--- src/rtl/pong_engine_v2.sv ---
// Pong game core: steps the ball and paddle on step_en, scores left-wall rallies, start/end handshakes.
// Optional macro PONG_SERVE_RAND_EN: serve directions drawn from a free-running 8-bit LFSR.
module pong_engine_v2 #(
   parameter int COORD_W    = 8,
   parameter int BOARD_W    = 40,
   parameter int BOARD_H    = 16,
   parameter int VEL_X      = 1,
   parameter int VEL_Y      = 1,
   parameter int PADDLE_LEN = 2,
   parameter int PADDLE_VEL = 1,
   parameter int CNT_W      = 8
) (
   input  logic               clk,
   input  logic               reset,
   input  logic               game_start_valid,
   output logic               game_start_ready,
   input  logic               game_end_valid,
   output logic               game_end_ready,
   input  logic               step_en,
   input  logic [1:0]         paddle_control,
   output logic               result_valid,
   output logic               game_result,
   output logic [COORD_W-1:0] ball_x,
   output logic [COORD_W-1:0] ball_y,
   output logic [COORD_W-1:0] paddle_pos,
   output logic               ball_dir_x,
   output logic               ball_dir_y,
   output logic [CNT_W-1:0]   win_counter,
   output logic [CNT_W-1:0]   lose_counter
);

   typedef enum logic [1:0] {
      ST_WAIT   = 2'd0,
      ST_RUN    = 2'd1,
      ST_RESULT = 2'd2
   } state_t;

   localparam int W1 = COORD_W + 1;
   localparam logic [W1-1:0]      BW_C        = W1'(BOARD_W);
   localparam logic [W1-1:0]      BH_C        = W1'(BOARD_H);
   localparam logic [W1-1:0]      VX_C        = W1'(VEL_X);
   localparam logic [W1-1:0]      VY_C        = W1'(VEL_Y);
   localparam logic [W1-1:0]      PL_C        = W1'(PADDLE_LEN);
   localparam logic [W1-1:0]      PV_C        = W1'(PADDLE_VEL);
   localparam logic [W1-1:0]      X_RIGHT_K_C = W1'(2 * BOARD_W - VEL_X);
   localparam logic [W1-1:0]      Y_TOP_K_C   = W1'(2 * BOARD_H - VEL_Y);
   localparam logic [COORD_W-1:0] X_CTR_C     = COORD_W'(BOARD_W / 2);
   localparam logic [COORD_W-1:0] Y_CTR_C     = COORD_W'(BOARD_H / 2);
   localparam logic [COORD_W-1:0] PAD_RST_C   = COORD_W'(BOARD_H / 2 + PADDLE_LEN / 2);
   localparam logic [CNT_W-1:0]   CNT_MAX_C   = {CNT_W{1'b1}};
   localparam logic [CNT_W-1:0]   CNT_ZERO_C  = {CNT_W{1'b0}};
   localparam logic [CNT_W-1:0]   CNT_ONE_C   = {{(CNT_W-1){1'b0}}, 1'b1};

   function automatic logic [CNT_W-1:0] sat_inc(input logic [CNT_W-1:0] v);
      return (v == CNT_MAX_C) ? v : v + CNT_ONE_C;
   endfunction

   state_t             state_r, state_s;
   logic [COORD_W-1:0] ball_x_r, ball_x_s, ball_y_r, ball_y_s, paddle_r, paddle_s;
   logic               dir_x_r, dir_x_s, dir_y_r, dir_y_s;
   logic [CNT_W-1:0]   win_r, win_s, lose_r, lose_s;
   logic               result_valid_r, result_valid_s, game_result_r, game_result_s;
   logic               serve_dx_s, serve_dy_s;

   // Widened copies so every intermediate sum or difference has headroom.
   logic [W1-1:0]      x_w_s, y_w_s, p_w_s, x_inc_s, y_inc_s, p_inc_s;
   logic               x_over_s, y_top_s, y_bot_s, rally_s, hit_s;
   logic [COORD_W-1:0] x_right_s, x_left_s, x_hit_s, y_up_s, y_dn_s, p_up_s, p_dn_s;

   assign x_w_s     = {1'b0, ball_x_r};
   assign y_w_s     = {1'b0, ball_y_r};
   assign p_w_s     = {1'b0, paddle_r};
   assign x_inc_s   = x_w_s + VX_C;
   assign y_inc_s   = y_w_s + VY_C;
   assign p_inc_s   = p_w_s + PV_C;
   assign x_over_s  = (x_inc_s > BW_C);
   assign y_top_s   = (y_inc_s > BH_C);
   assign y_bot_s   = (y_w_s < VY_C);
   assign rally_s   = dir_x_r && (x_w_s < VX_C);
   assign hit_s     = ((y_w_s + PL_C) >= p_w_s) && (y_w_s <= p_w_s);
   assign x_right_s = x_over_s ? COORD_W'(X_RIGHT_K_C - x_w_s) : COORD_W'(x_inc_s);
   assign x_left_s  = COORD_W'(x_w_s - VX_C);
   assign x_hit_s   = COORD_W'(VX_C - x_w_s);
   assign y_up_s    = y_top_s ? COORD_W'(Y_TOP_K_C - y_w_s) : COORD_W'(y_inc_s);
   assign y_dn_s    = y_bot_s ? COORD_W'(VY_C - y_w_s) : COORD_W'(y_w_s - VY_C);
   assign p_up_s    = (p_inc_s > BH_C) ? COORD_W'(BH_C) : COORD_W'(p_inc_s);
   assign p_dn_s    = (p_w_s < (PL_C + PV_C)) ? COORD_W'(PL_C) : COORD_W'(p_w_s - PV_C);

`ifdef PONG_SERVE_RAND_EN
   logic [7:0] lfsr_r;

   // Free-running Fibonacci LFSR, sampled at serve for the initial directions.
   always_ff @(posedge clk) begin
      if (reset) begin
         lfsr_r <= 8'hA5;
      end else begin
         lfsr_r <= {lfsr_r[6:0], lfsr_r[7] ^ lfsr_r[5] ^ lfsr_r[4] ^ lfsr_r[3]};
      end
   end

   assign serve_dx_s = lfsr_r[1];
   assign serve_dy_s = lfsr_r[0];
`else
   assign serve_dx_s = 1'b0;
   assign serve_dy_s = 1'b0;
`endif

   // Next-state and next-value logic for the game FSM and its datapath.
   always_comb begin
      state_s        = state_r;
      ball_x_s       = ball_x_r;
      ball_y_s       = ball_y_r;
      paddle_s       = paddle_r;
      dir_x_s        = dir_x_r;
      dir_y_s        = dir_y_r;
      win_s          = win_r;
      lose_s         = lose_r;
      result_valid_s = 1'b0;
      game_result_s  = game_result_r;
      case (state_r)
         ST_WAIT: begin
            if (game_start_valid) begin
               state_s  = ST_RUN;
               ball_x_s = X_CTR_C;
               ball_y_s = Y_CTR_C;
               paddle_s = PAD_RST_C;
               dir_x_s  = serve_dx_s;
               dir_y_s  = serve_dy_s;
               win_s    = CNT_ZERO_C;
               lose_s   = CNT_ZERO_C;
            end else begin
               state_s = ST_WAIT;
            end
         end
         ST_RUN: begin
            if (game_end_valid) begin
               state_s = ST_WAIT;
            end else if (step_en && rally_s && !hit_s) begin
               state_s        = ST_RESULT;
               lose_s         = sat_inc(lose_r);
               result_valid_s = 1'b1;
               game_result_s  = 1'b0;
            end else if (step_en) begin
               if (!dir_x_r) begin
                  ball_x_s = x_right_s;
                  dir_x_s  = x_over_s;
               end else if (rally_s) begin
                  ball_x_s       = x_hit_s;
                  dir_x_s        = 1'b0;
                  win_s          = sat_inc(win_r);
                  result_valid_s = 1'b1;
                  game_result_s  = 1'b1;
               end else begin
                  ball_x_s = x_left_s;
               end
               if (dir_y_r) begin
                  ball_y_s = y_up_s;
                  dir_y_s  = !y_top_s;
               end else begin
                  ball_y_s = y_dn_s;
                  dir_y_s  = y_bot_s;
               end
               case (paddle_control)
                  2'b10:   paddle_s = p_up_s;
                  2'b01:   paddle_s = p_dn_s;
                  default: paddle_s = paddle_r;
               endcase
            end else begin
               state_s = ST_RUN;
            end
         end
         ST_RESULT: begin
            if (game_end_valid) begin
               state_s = ST_WAIT;
            end else if (game_start_valid) begin
               state_s  = ST_RUN;
               ball_x_s = X_CTR_C;
               ball_y_s = Y_CTR_C;
               paddle_s = PAD_RST_C;
               dir_x_s  = serve_dx_s;
               dir_y_s  = serve_dy_s;
            end else begin
               state_s = ST_RESULT;
            end
         end
         default: begin
            state_s = ST_WAIT;
         end
      endcase
   end

   // State and datapath registers.
   always_ff @(posedge clk) begin
      if (reset) begin
         state_r        <= ST_WAIT;
         ball_x_r       <= X_CTR_C;
         ball_y_r       <= Y_CTR_C;
         paddle_r       <= PAD_RST_C;
         dir_x_r        <= 1'b0;
         dir_y_r        <= 1'b0;
         win_r          <= CNT_ZERO_C;
         lose_r         <= CNT_ZERO_C;
         result_valid_r <= 1'b0;
         game_result_r  <= 1'b0;
      end else begin
         state_r        <= state_s;
         ball_x_r       <= ball_x_s;
         ball_y_r       <= ball_y_s;
         paddle_r       <= paddle_s;
         dir_x_r        <= dir_x_s;
         dir_y_r        <= dir_y_s;
         win_r          <= win_s;
         lose_r         <= lose_s;
         result_valid_r <= result_valid_s;
         game_result_r  <= game_result_s;
      end
   end

   assign game_start_ready = (state_r == ST_WAIT) || (state_r == ST_RESULT);
   assign game_end_ready   = (state_r == ST_RUN) || (state_r == ST_RESULT);
   assign result_valid     = result_valid_r;
   assign game_result      = game_result_r;
   assign ball_x           = ball_x_r;
   assign ball_y           = ball_y_r;
   assign paddle_pos       = paddle_r;
   assign ball_dir_x       = dir_x_r;
   assign ball_dir_y       = dir_y_r;
   assign win_counter      = win_r;
   assign lose_counter     = lose_r;

endmodule

--- config.mk ---
export PLATFORM = asap7
export DESIGN_NAME = pong_engine_v2
export DESIGN_NICKNAME = d
export VERILOG_FILES = /design/src/rtl/pong_engine_v2.sv
export SDC_FILE = /design/constraint.sdc
export NUM_CORES = 1
export LEC_CHECK = 0
export BUFFER_PORTS_ARGS = -buffer_cell BUFx2_ASAP7_75t_R
export CELL_PAD_IN_SITES_DETAIL_PLACEMENT = 1
export CELL_PAD_IN_SITES_GLOBAL_PLACEMENT = 2
export CORE_UTILIZATION = 37
export CORNER = BC
export CTS_CLUSTER_DIAMETER = 40
export DETAILED_ROUTE_END_ITERATION = 7
export PLACE_DENSITY_LB_ADDON = 0.1
export SYNTH_ARGS = -nofsm -noshare
export SYNTH_HDL_FRONTEND = slang
export SYNTH_SLANG_ARGS = --single-unit
export TNS_END_PERCENT = 20
--- constraint.sdc ---
# times in ps, capacitances in fF
create_clock -name clk -period 338 [get_ports clk]
set_input_delay 0 -clock clk [delete_from_list [all_inputs] [get_ports clk]]
set_output_delay 0 -clock clk [all_outputs]
set_load 3 [all_outputs]
== Word-level counts from Yosys, hierarchy flattened ==
Index checks and enable logic that the tools add are counted.

* Flip-flop bits (word level): 46
* Input port bits: 7

* Add/sub/neg operators: 13
* Order comparisons: 8
* Eq/ne operators: 18
* Multiplexer cells: 69
* Bitwise gates (word level): 2
* Reduce and logical (&&, ||, !) cells: 20

{| class="wikitable"
|+ Operators with widths
! operator !! count
|-
| 2-to-1 mux 8 bit || 33
|-
| case mux 8 bit (3 select lines) || 3
|-
| case mux 8 bit (2 select lines) || 3
|-
| adder 8 x 1 -> 9 bit, second input constant || 3
|-
| subtractor 8 x 1 -> 8 bit, second input constant || 3
|-
| 2-to-1 mux 1 bit || 22
|-
| != test 2 bit, second input constant || 10
|-
| > comparator 9 x 5 -> 1 bit, second input constant || 2
|-
| adder 8 x 1 -> 8 bit, second input constant || 2
|-
| == test 8 bit, second input constant || 2
|-
| < comparator 8 x 1 -> 1 bit, second input constant || 2
|-
| subtractor 1 x 8 -> 8 bit, first input constant || 2
|-
| AND reduction 5 bit || 3
|-
| 2-to-1 mux 2 bit || 5
|-
| adder 8 x 2 -> 9 bit, second input constant || 1
|-
| greater-or-equal comparator 9 x 8 -> 1 bit || 1
|-
| > comparator 9 x 6 -> 1 bit, second input constant || 1
|-
| <= comparator 8 bit || 1
|-
| < comparator 8 x 2 -> 1 bit, second input constant || 1
|-
| AND reduction 8 bit || 1
|-
| nonzero test 2 bit || 4
|-
| subtractor 5 x 8 -> 8 bit, first input constant || 1
|-
| subtractor 7 x 8 -> 8 bit, first input constant || 1
|-
| case mux 1 bit (3 select lines) || 2
|-
| 13 further kinds || 21
|}

== Logic depth before layout (Yosys ltp) ==
Gate-level depths: netlist (run 1).

* Depth after elaboration: 8
* Mapped depth: 12

== Worst setup path before layout (run 1) ==
Ideal clock, no wire load.

* Path type: reg-to-reg
* From: register ball_y_r[5] (netlist: ball_y[5])
* To: register dir_x_r (netlist: ball_dir_x)
* Arrival: 292.5 ps
* Required time: 327.9 ps
* Slack: 35.3 ps
* Cell stages (with the launch flop): 13
* Path buffers: 3
* Cells stage by stage: DFFHQNx1 > BUFx6f > OR5x1 > OR2x6 > AND2x2 > OR5x1 > AO21x1 > AO21x1 > BUFx6f > AO21x2 > BUFx6f > AO21x1 > OA211x2

* Cells in the longest elaborated chain, start to end: 7
* Elaborated cells between the ends (all ways): 8

{| class="wikitable"
|+ Ends and longest elaborated chain
! what !! RTL line !! RTL
|-
| start: declaration || 59 || <nowiki>logic [COORD_W-1:0] ball_x_r, ball_x_s, ball_y_r, ball_y_s, paddle_r, paddle_s;</nowiki>
|-
| start signal: assignment || 208 || <nowiki>ball_y_r <= ball_y_s;</nowiki>
|-
| adder 8 x 2 -> 9 bit || 80 || <nowiki>assign hit_s = ((y_w_s + PL_C) >= p_w_s) && (y_w_s <= p_w_s);</nowiki>
|-
| greater-or-equal comparator 9 x 8 -> 1 bit || 80 ||
|-
| logical AND 1 bit (*) || 80 ||
|-
| zero test 1 bit (*) || 138 || <nowiki>end else if (step_en && rally_s && !hit_s) begin</nowiki>
|-
| logical AND 1 bit (*) || 138 ||
|-
| != test 2 bit (no source line) (*) || -- ||
|-
| AND reduction 5 bit (no source line) (*) || -- ||
|-
| end signal: assignment || 210 || <nowiki>dir_x_r <= dir_x_s;</nowiki>
|-
| end: declaration || 60 || <nowiki>logic dir_x_r, dir_x_s, dir_y_r, dir_y_s;</nowiki>
|}

Every way passes the cells marked *; elsewhere a longest branch is shown, timed or not.
A chain may end at the register's enable or synchronous reset.

== Final worst setup path (run 1) ==
* From: register ball_y_r[4] (netlist: ball_y[4])
* To: register ball_y_r[2] (netlist: ball_y[2])

* Cells in the longest elaborated chain, start to end: 8
* Elaborated cells between the ends (all ways): 18

{| class="wikitable"
|+ Ends and longest elaborated chain
! what !! RTL line !! RTL
|-
| adder 8 x 1 -> 9 bit || 74 || <nowiki>assign y_inc_s = y_w_s + VY_C;</nowiki>
|-
| > comparator 9 x 5 -> 1 bit || 77 || <nowiki>assign y_top_s = (y_inc_s > BH_C);</nowiki>
|-
| 2-to-1 mux 8 bit || 84 || <nowiki>assign y_up_s = y_top_s ? COORD_W'(Y_TOP_K_C - y_w_s) : COORD_W'(y_inc_s);</nowiki>
|-
| 2-to-1 mux 8 bit || 156 || <nowiki>if (dir_y_r) begin</nowiki>
|-
| 2-to-1 mux 8 bit || 143 || <nowiki>end else if (step_en) begin</nowiki>
|-
| 2-to-1 mux 8 bit || 138 ||
|-
| 2-to-1 mux 8 bit || 136 || <nowiki>if (game_end_valid) begin</nowiki>
|-
| case mux 8 bit (3 select lines) || 120 || <nowiki>case (state_r)</nowiki>
|}

Several ways; a longest one is shown, not always the timed one. The select of a mux whose other input is x is not followed.

==> summary.md, run 1 <==
| Metric | Value |
|---|---|
| Vias per cell | 7.25 |
| Fill count | 1041 |
| Number of remaining DRC errors | 0 |
| Diodes inserted | 0 |
| Port Buffer Count | 52 |
| Reg2reg end | ball_y[2] |
| Routed Antenna Nets | 0 |
| Post-cts resize count | 0 |
| Longest Clk Path Bufs | 2 |
| RSZ-0062 raised after global routing | no |
| Post-Synthesis Cells | 508 |
| Sequential fraction of the synthesis area | 0.235 |
| HPWL Detailed | 1050 um |
| Drt pass-1 iters | 4 |
| Synth Register Bits | 46 |
| Crit-path cells | OR5x1 -> OR2x6 -> AND2x2 -> OR5x1 -> AO21x1 -> AO21x1 -> BUFx3 -> AO21x1 -> OR4x1 -> AOI21x1 |
| GRT busiest layer | M2 |
| Most frequent cells in the layout | INVx1, BUFx2, DFFHQNx1, AO21x1, NAND2x1 |
| Buf+Inv Stages, Crit Path | 1 |
| CP required | 373 ps |
| Hold endpoint | ball_y[6] |
| Startpoint Class | register |
| Setup TNS | 0 ps |
| Vias in the first global route | 4635 |
| WL/cell | 2.18 um |
| Flop2flop setup slack | 13 ps |
| Worst setup EP type | register |
| Slowest CP cell | DFFHQNx1 |
| Peak Freq | 3080 MHz |
| Root Driver | BUFx4 |
| Worst Path Max Fanout | 9 |
| Yosys warns | 1 |
| Cell mode on critical path | AO21x1 |
| Syn nets | 515 |
| Core Rows | 45 |
| 1st-iter DRT viols | 97 |
| GRT Total Usage | 0.0837 |
| Mapped cell area | 57.1 um2 |
| Die height | 14.4 um |
| M3 Track Usage GR | 0.181 |
| Top delay family on crit path | simple AND/OR/NAND/NOR gates |
| Final Wtd Congestion | 0.545 |
| Routed vias | 4725 |
| Arr. time, crit path | 360 ps |
| Worst-Skew Late Latency | 46 ps |
| Worst ir drop on vdd | 2.64 mV |
| Overflow left after global routing | 0 |
| Dpl cells | 637 |
| Syn Area/Cell | 0.112 um2 |
| HP Class | in2reg |
| Core footprint | 150 um2 |
| DIE WIDTH | 14.4 um |
| CTS tree | built |
| Routed WL | 1420 um |
| Synth Flop Type | DFFHQNx1 |
| Die ar. | 208 um2 |
| Crit Path Category | reg2reg |
| Leakage | 44.9 nW |
| Final hold violations | 0 |
| Synth unique cells | 35 |
| Area delta synth->final | 12.0% |
| Clock skew | 3.23 ps |
| GR M4 Demand/Resource | 0.0182 |
| Ports | 53 |
| Hold Startpoint | reset |
| Endpoints failing setup | 0 |
| Fin crit share | 0.962 |
| Number of max-cap violations | 0 |
| Slew of the pin with the lowest slew margin | 110 ps |
| Layout Nets | 568 |
| Inserted Clock Buffers | 5 |
| First-pass GRT wire length | 2260 um |
| Outcome | finished, final reports clean |
| TritonCTS Sinks | 46 |
| Layout cell share with drive strength beyond 1 | 0.356 |
| Clk pin slew, worst setup/hold paths | 22 ps |
| Rel. slew slack | 0.656 |
| Largest net degree at the start of global routing | 27 |
| GR Layer Usage M2 | 0.184 |
| Finished Layout Cells | 652 |
| Async SR Flop Fraction | 0 |
| Power Density | 7860 mW/mm2 |
| Initial core utilization | 0.380 |
| Minimum clock period | 325 ps |
| Commonest non-fill, non-tap cell in the layout | INVx1 |
| Htree depth | 2 |
| Worst Reg2Reg Path Length in Cells | 10 |
| Crit path largest cell delay | 55 ps |
| Reg2reg start | ball_y[4] |
| Hold path depth | 3 |
| Slew Viols, Final | 0 |
registers in the layout, indices dropped and copies added (netlist names):
register      count
ball_dir_x        1
ball_dir_y        1
ball_x            8
ball_y            8
game_result       1
lose_counter      8
paddle_pos        8
result_valid      1
state_r           2
win_counter       8
worst register-to-register path: stages, from the launching register on:
cell and delay, ps:
DFFHQNx1 55, OR5x1 46, OR2x6 24, AND2x2 17, OR5x1 32, AO21x1 18
AO21x1 18, BUFx3 21, AO21x1 38, OR4x1 37, AOI21x1 10
worst max-delay path by stage:
stage | from | endpoint | slack [ps] | cells past startpoint
floorplan | ball_y[5] | ball_dir_x | 35 | 12
global placement | ball_y[4] | ball_x[7] | 23 | 10
detailed placement | ball_y[4] | ball_y[7] | 18 | 10
CTS | ball_y[4] | ball_y[7] | 14 | 10
global route | ball_y[4] | ball_y[2] | 5 | 10
finish | ball_y[4] | ball_y[2] | 13 | 10
cells by family after synthesis:
group / count (synthesis) / share of synthesized area
and+or+nand+nor: 183 / 0.294
AOI/OAI and AO/OA: 153 / 0.308
buffers and inverters: 105 / 0.105
DFF: 46 / 0.235
xor gates and xnor gates: 19 / 0.0534
adders and majority gates: 2 / 0.00460
per-layer routing:
metal	up-vias	share of wire	wire, um
M1	1870	-	-
M2	2648	0.42	593
M3	174	0.51	729
M4	33	0.049	69
M5	0	0.018	26
M6	0	0	0
M7	-	0	0
stage by stage:
| step | hold WS (ps) | utilization | instance area (um2) | total power (W) | setup WS [ps] |
|---|---|---|---|---|---|
| finish | 2.99 | 0.426 | 64.0 | 0.000503 | 12.9 |
| global route | 4.34 | 0.426 | 64.0 | 0.000518 | 5.25 |
| CTS | 2.65 | 0.426 | 64.0 | 0.000507 | 14.2 |
| detailed placement | 30.8 | 0.416 | 62.5 | 0.000372 | 18.1 |
| global placement | 30.4 | 0.416 | 62.5 | 0.000371 | 22.8 |
| floorplan | 7.27 | - | 57.1 | 0.000354 | 35.3 |
area by class of cell:
| class | instances | area (um2) | share of cell area |
|---|---|---|---|
| Timing Repair Buffer | 82 | 6.31 | 0.0987 |
| Clock buffer | 7 | 0.816 | 0.0128 |
| Sequential cell | 46 | 13.4 | 0.210 |
| Inverter | 69 | 3.02 | 0.0472 |
| Tap cell | 90 | 2.62 | 0.0410 |
| Clock inverter | 1 | 0.102 | 0.00160 |
| Multi-Input combinational cell | 357 | 37.7 | 0.589 |
synthesized netlist by cell type, types with 5 or more instances:
master | count | area [um2]
BUFx3 | 5 | 0.437
INVx1 | 69 | 3.02
XNOR2x2 | 11 | 1.76
NAND2x1 | 35 | 3.06
XOR2x2 | 8 | 1.28
OR2x2 | 14 | 1.22
AO221x1 | 6 | 0.875
AO21x1 | 38 | 3.32
NOR2x1 | 13 | 1.14
AND3x1 | 34 | 2.97
OA21x2 | 22 | 2.25
DFFHQNx1 | 46 | 13.4
OA211x2 | 15 | 1.75
OR3x1 | 27 | 2.36
OR4x1 | 11 | 1.12
OA31x2 | 5 | 1.09
BUFx2 | 27 | 1.97
AOI21x1 | 23 | 2.68
AND4x1 | 9 | 0.919
AND2x2 | 30 | 2.62
OR5x1 | 5 | 0.583
OAI21x1 | 20 | 2.33
AO32x1 | 11 | 1.28
timing repair:
action / in CTS / in global routing
endpoints found under the hold margin: 18 / 0
setup buffers: 0 / 0
hold buffers: 7 / 0
endpoints found under the setup margin: 0 / 0
power by group:
group / switching, W / leakage [nW] / internal [W]
combinational: 0.0000839 / 36.8 / 0.0000655
clock: 0.0000765 / 0.734 / 0.0000619
sequential: 0.00000524 / 7.39 / 0.000210
(Power assumes the default switching activity.)
==> run 2: changes to the inputs <==
==> constraint.sdc (replaced) <==
# times in ps, capacitances in fF
create_clock -name clk -period 338 [get_ports clk]
set_input_delay 16.9 -clock clk [delete_from_list [all_inputs] [get_ports clk]]
set_output_delay 16.9 -clock clk [all_outputs]
set_load 3 [all_outputs]
==> summary.md, run 2 (same netlist as run 1, synthesis figures left out) <==
| Metric | Value |
|---|---|
| Outcome | finished, final reports clean |
| M2 wire length | 589 um (-0.67%) |
| Worst Path Max Fanout | 9 (unchanged) |
| Die ar. | 208 um2 (unchanged) |
| DIE WIDTH | 14.4 um (unchanged) |
| Vias in the first global route | 4541 (-2.0%) |
| Arr. time, crit path | 359 ps (about the same) |
| Commonest non-fill, non-tap cell in the layout | INVx1 |
| Most frequent cells in the layout | INVx1, BUFx2, DFFHQNx1, AO21x1, NAND2x1 |
| Combinational fraction of design power | 0.295 (-0.002) |
| Slew of the pin with the lowest slew margin | 88.7 ps (-21.5 ps) |
| Diodes inserted | 0 (unchanged) |
| Final hold violations | 0 (unchanged) |
| RSZ-0062 raised after global routing | no |
| Layout cell share with drive strength beyond 1 | 0.351 (-0.00462) |
| Min setup slack post-route | 13.8 ps (+0.858 ps) |
| Cell mode on critical path | AO21x1 |
| Port Buffer Count | 52 (unchanged) |
| Vias per cell | 7.28 (+0.40%) |
| Sw Share | 0.323 (-0.00641) |
| Htree depth | 2 (unchanged) |
| Hold buffer count at CTS | 2 (-5) |
| HP Class | in2reg |
| CTS tree | built |
| Minimum clock period | 324 ps (-0.858 ps) |
| Routed vias | 4715 (-0.21%) |
| Internal Power | 0.000341 W (+1.2%) |
| Rel. slew slack | 0.723 (+0.0672) |
| Crit path largest cell delay | 54 ps (about the same) |
| Clk pin slew, worst setup/hold paths | 21 ps (about the same) |
| 1st-iter DRT viols | 133 (+37%) |
| HPWL Detailed | 1050 um (+0.29%) |
| Routed Antenna Nets | 0 (unchanged) |
| Die height | 14.4 um (unchanged) |
| Clock Power Share | 0.278 (+0.003) |
| Sequential Power Share | 0.427 (about the same) |
| TritonCTS Sinks | 46 (unchanged) |
| Slowest CP cell | DFFHQNx1 |
| Number of max-cap violations | 0 (unchanged) |
| Area delta synth->final | 11.6% |
| Final Instance Area | 63.7 um2 (-0.41%) |
| Util after Layout | 0.424 (-0.00175) |
| Post-CTS Setup Bufs | 0 (unchanged) |
| First-pass GRT wire length | 2210 um (-2.3%) |
| Fill count | 1048 (+0.67%) |
| Layout Nets | 564 (-0.70%) |
| Switch Pwr | 0.000163 W (-1.7%) |
| Placement Cell Area | 62.6 um2 (+0.14%) |
| Overflow left after global routing | 0 (unchanged) |
| Worst-Skew Late Latency | 45 ps (about the same) |
| DR WL M3 | 698 um (-4.3%) |
| DR WL M4 | 74 um (+7.2%) |
| Post-cts resize count | 0 (unchanged) |
| Drt pass-1 iters | 3 (-1) |
| Peak Freq | 3080 MHz (+0.26%) |
| Endpoints failing setup | 0 (unchanged) |
| Core footprint | 150 um2 (unchanged) |
| Clock skew | 2.49 ps (-0.735 ps) |
| Fin crit share | 0.959 (-0.00254) |
| Power Density | 7910 mW/mm2 (+0.68%) |
| Routed WL | 1390 um (-1.9%) |
| Inserted Clock Buffers | 5 (unchanged) |
| Slew Viols, Final | 0 (unchanged) |
| Crit-path cells | OR5x1 -> OR2x6 -> AND2x2 -> OR5x1 -> AO21x1 -> AO21x1 -> BUFx3 -> AO21x1 -> OR4x1 -> AOI21x1 |
| Final Wtd Congestion | 0.546 (+0.24%) |
| Number of remaining DRC errors | 0 (unchanged) |
| Ports | 53 (unchanged) |
| Crit Path Category | reg2reg |
| Worst ir drop on vdd | 2.14 mV (-19%) |
| Setup TNS | 0 ps (unchanged) |
| WL/cell | 2.15 um (-1.3%) |
| Worst setup EP type | register |
| Initial core utilization | 0.380 (unchanged) |
| Min Hold Slack | 1.48 ps (-1.51 ps) |
| Root Driver | BUFx4 |
| Leakage | 44.8 nW (-0.38%) |
| CP required | 373 ps (about the same) |
| DP Worst Slack | 14.9 ps (-3.13 ps) |
| Longest Clk Path Bufs | 2 (unchanged) |
| Startpoint Class | register |
| GRT Total Usage | 0.0817 (-0.00203) |
| Largest net degree at the start of global routing | 25 (-7.4%) |
| Core Rows | 45 (unchanged) |
## run 2: worst max-delay path, delay by kind of cell (launching register included)
kind | cells | cell delay (ps)
AND/OR/NAND/NOR | 5 | 153
AO/OA/AOI/OAI | 4 | 83
buffers and inverters | 1 | 20
flip-flops | 1 | 54
## run 2: final timing paths
check	cells after the start	to	slack (ps)	start
setup / recovery	10	ball_x[7]	14	ball_y[4]
hold / removal	3	ball_x[5]	1	reset
setup reg to reg	10	ball_x[7]	14	ball_y[4]
hold reg to reg	1	lose_counter[5]	47	lose_counter[5]
## run 2: per-layer routing
metal	vias to the layer above	part of all wire	global-route usage
M7	-	0	0
M6	0	0	0
M5	0	0.022	0.0178
M4	33	0.053	0.0208
M3	165	0.50	0.171
M2	2655	0.42	0.184
M1	1862	-	-
## run 2: layout make-up
class / instances / area [um2] / share of cell area
inverter: 69 / 3.02 / 0.0474
timing repair buffer: 78 / 6.04 / 0.0947
tap: 90 / 2.62 / 0.0412
clock buffer: 8 / 0.933 / 0.0146
sequential: 46 / 13.4 / 0.211
multi-input combinational: 357 / 37.7 / 0.592
## run 2: stage by stage
stage	total power [W]	instances
6_report	0.000504	648
5_1_grt	0.000519	648
4_1_cts	0.000507	648
3_5_place_dp	0.000372	638
3_3_place_gp	0.000371	638
2_1_floorplan	0.000354	508
## run 2: power groups by stage
stage | Combinational (W) | Sequential, W | Clock (W)
final | 0.000149 | 0.000215 | 0.000140
after detailed placement | 0.000148 | 0.000224 | 0
after global routing | 0.000156 | 0.000215 | 0.000148
after floorplan | 0.000133 | 0.000221 | 0
after global placement | 0.000147 | 0.000223 | 0
after CTS | 0.000149 | 0.000215 | 0.000143
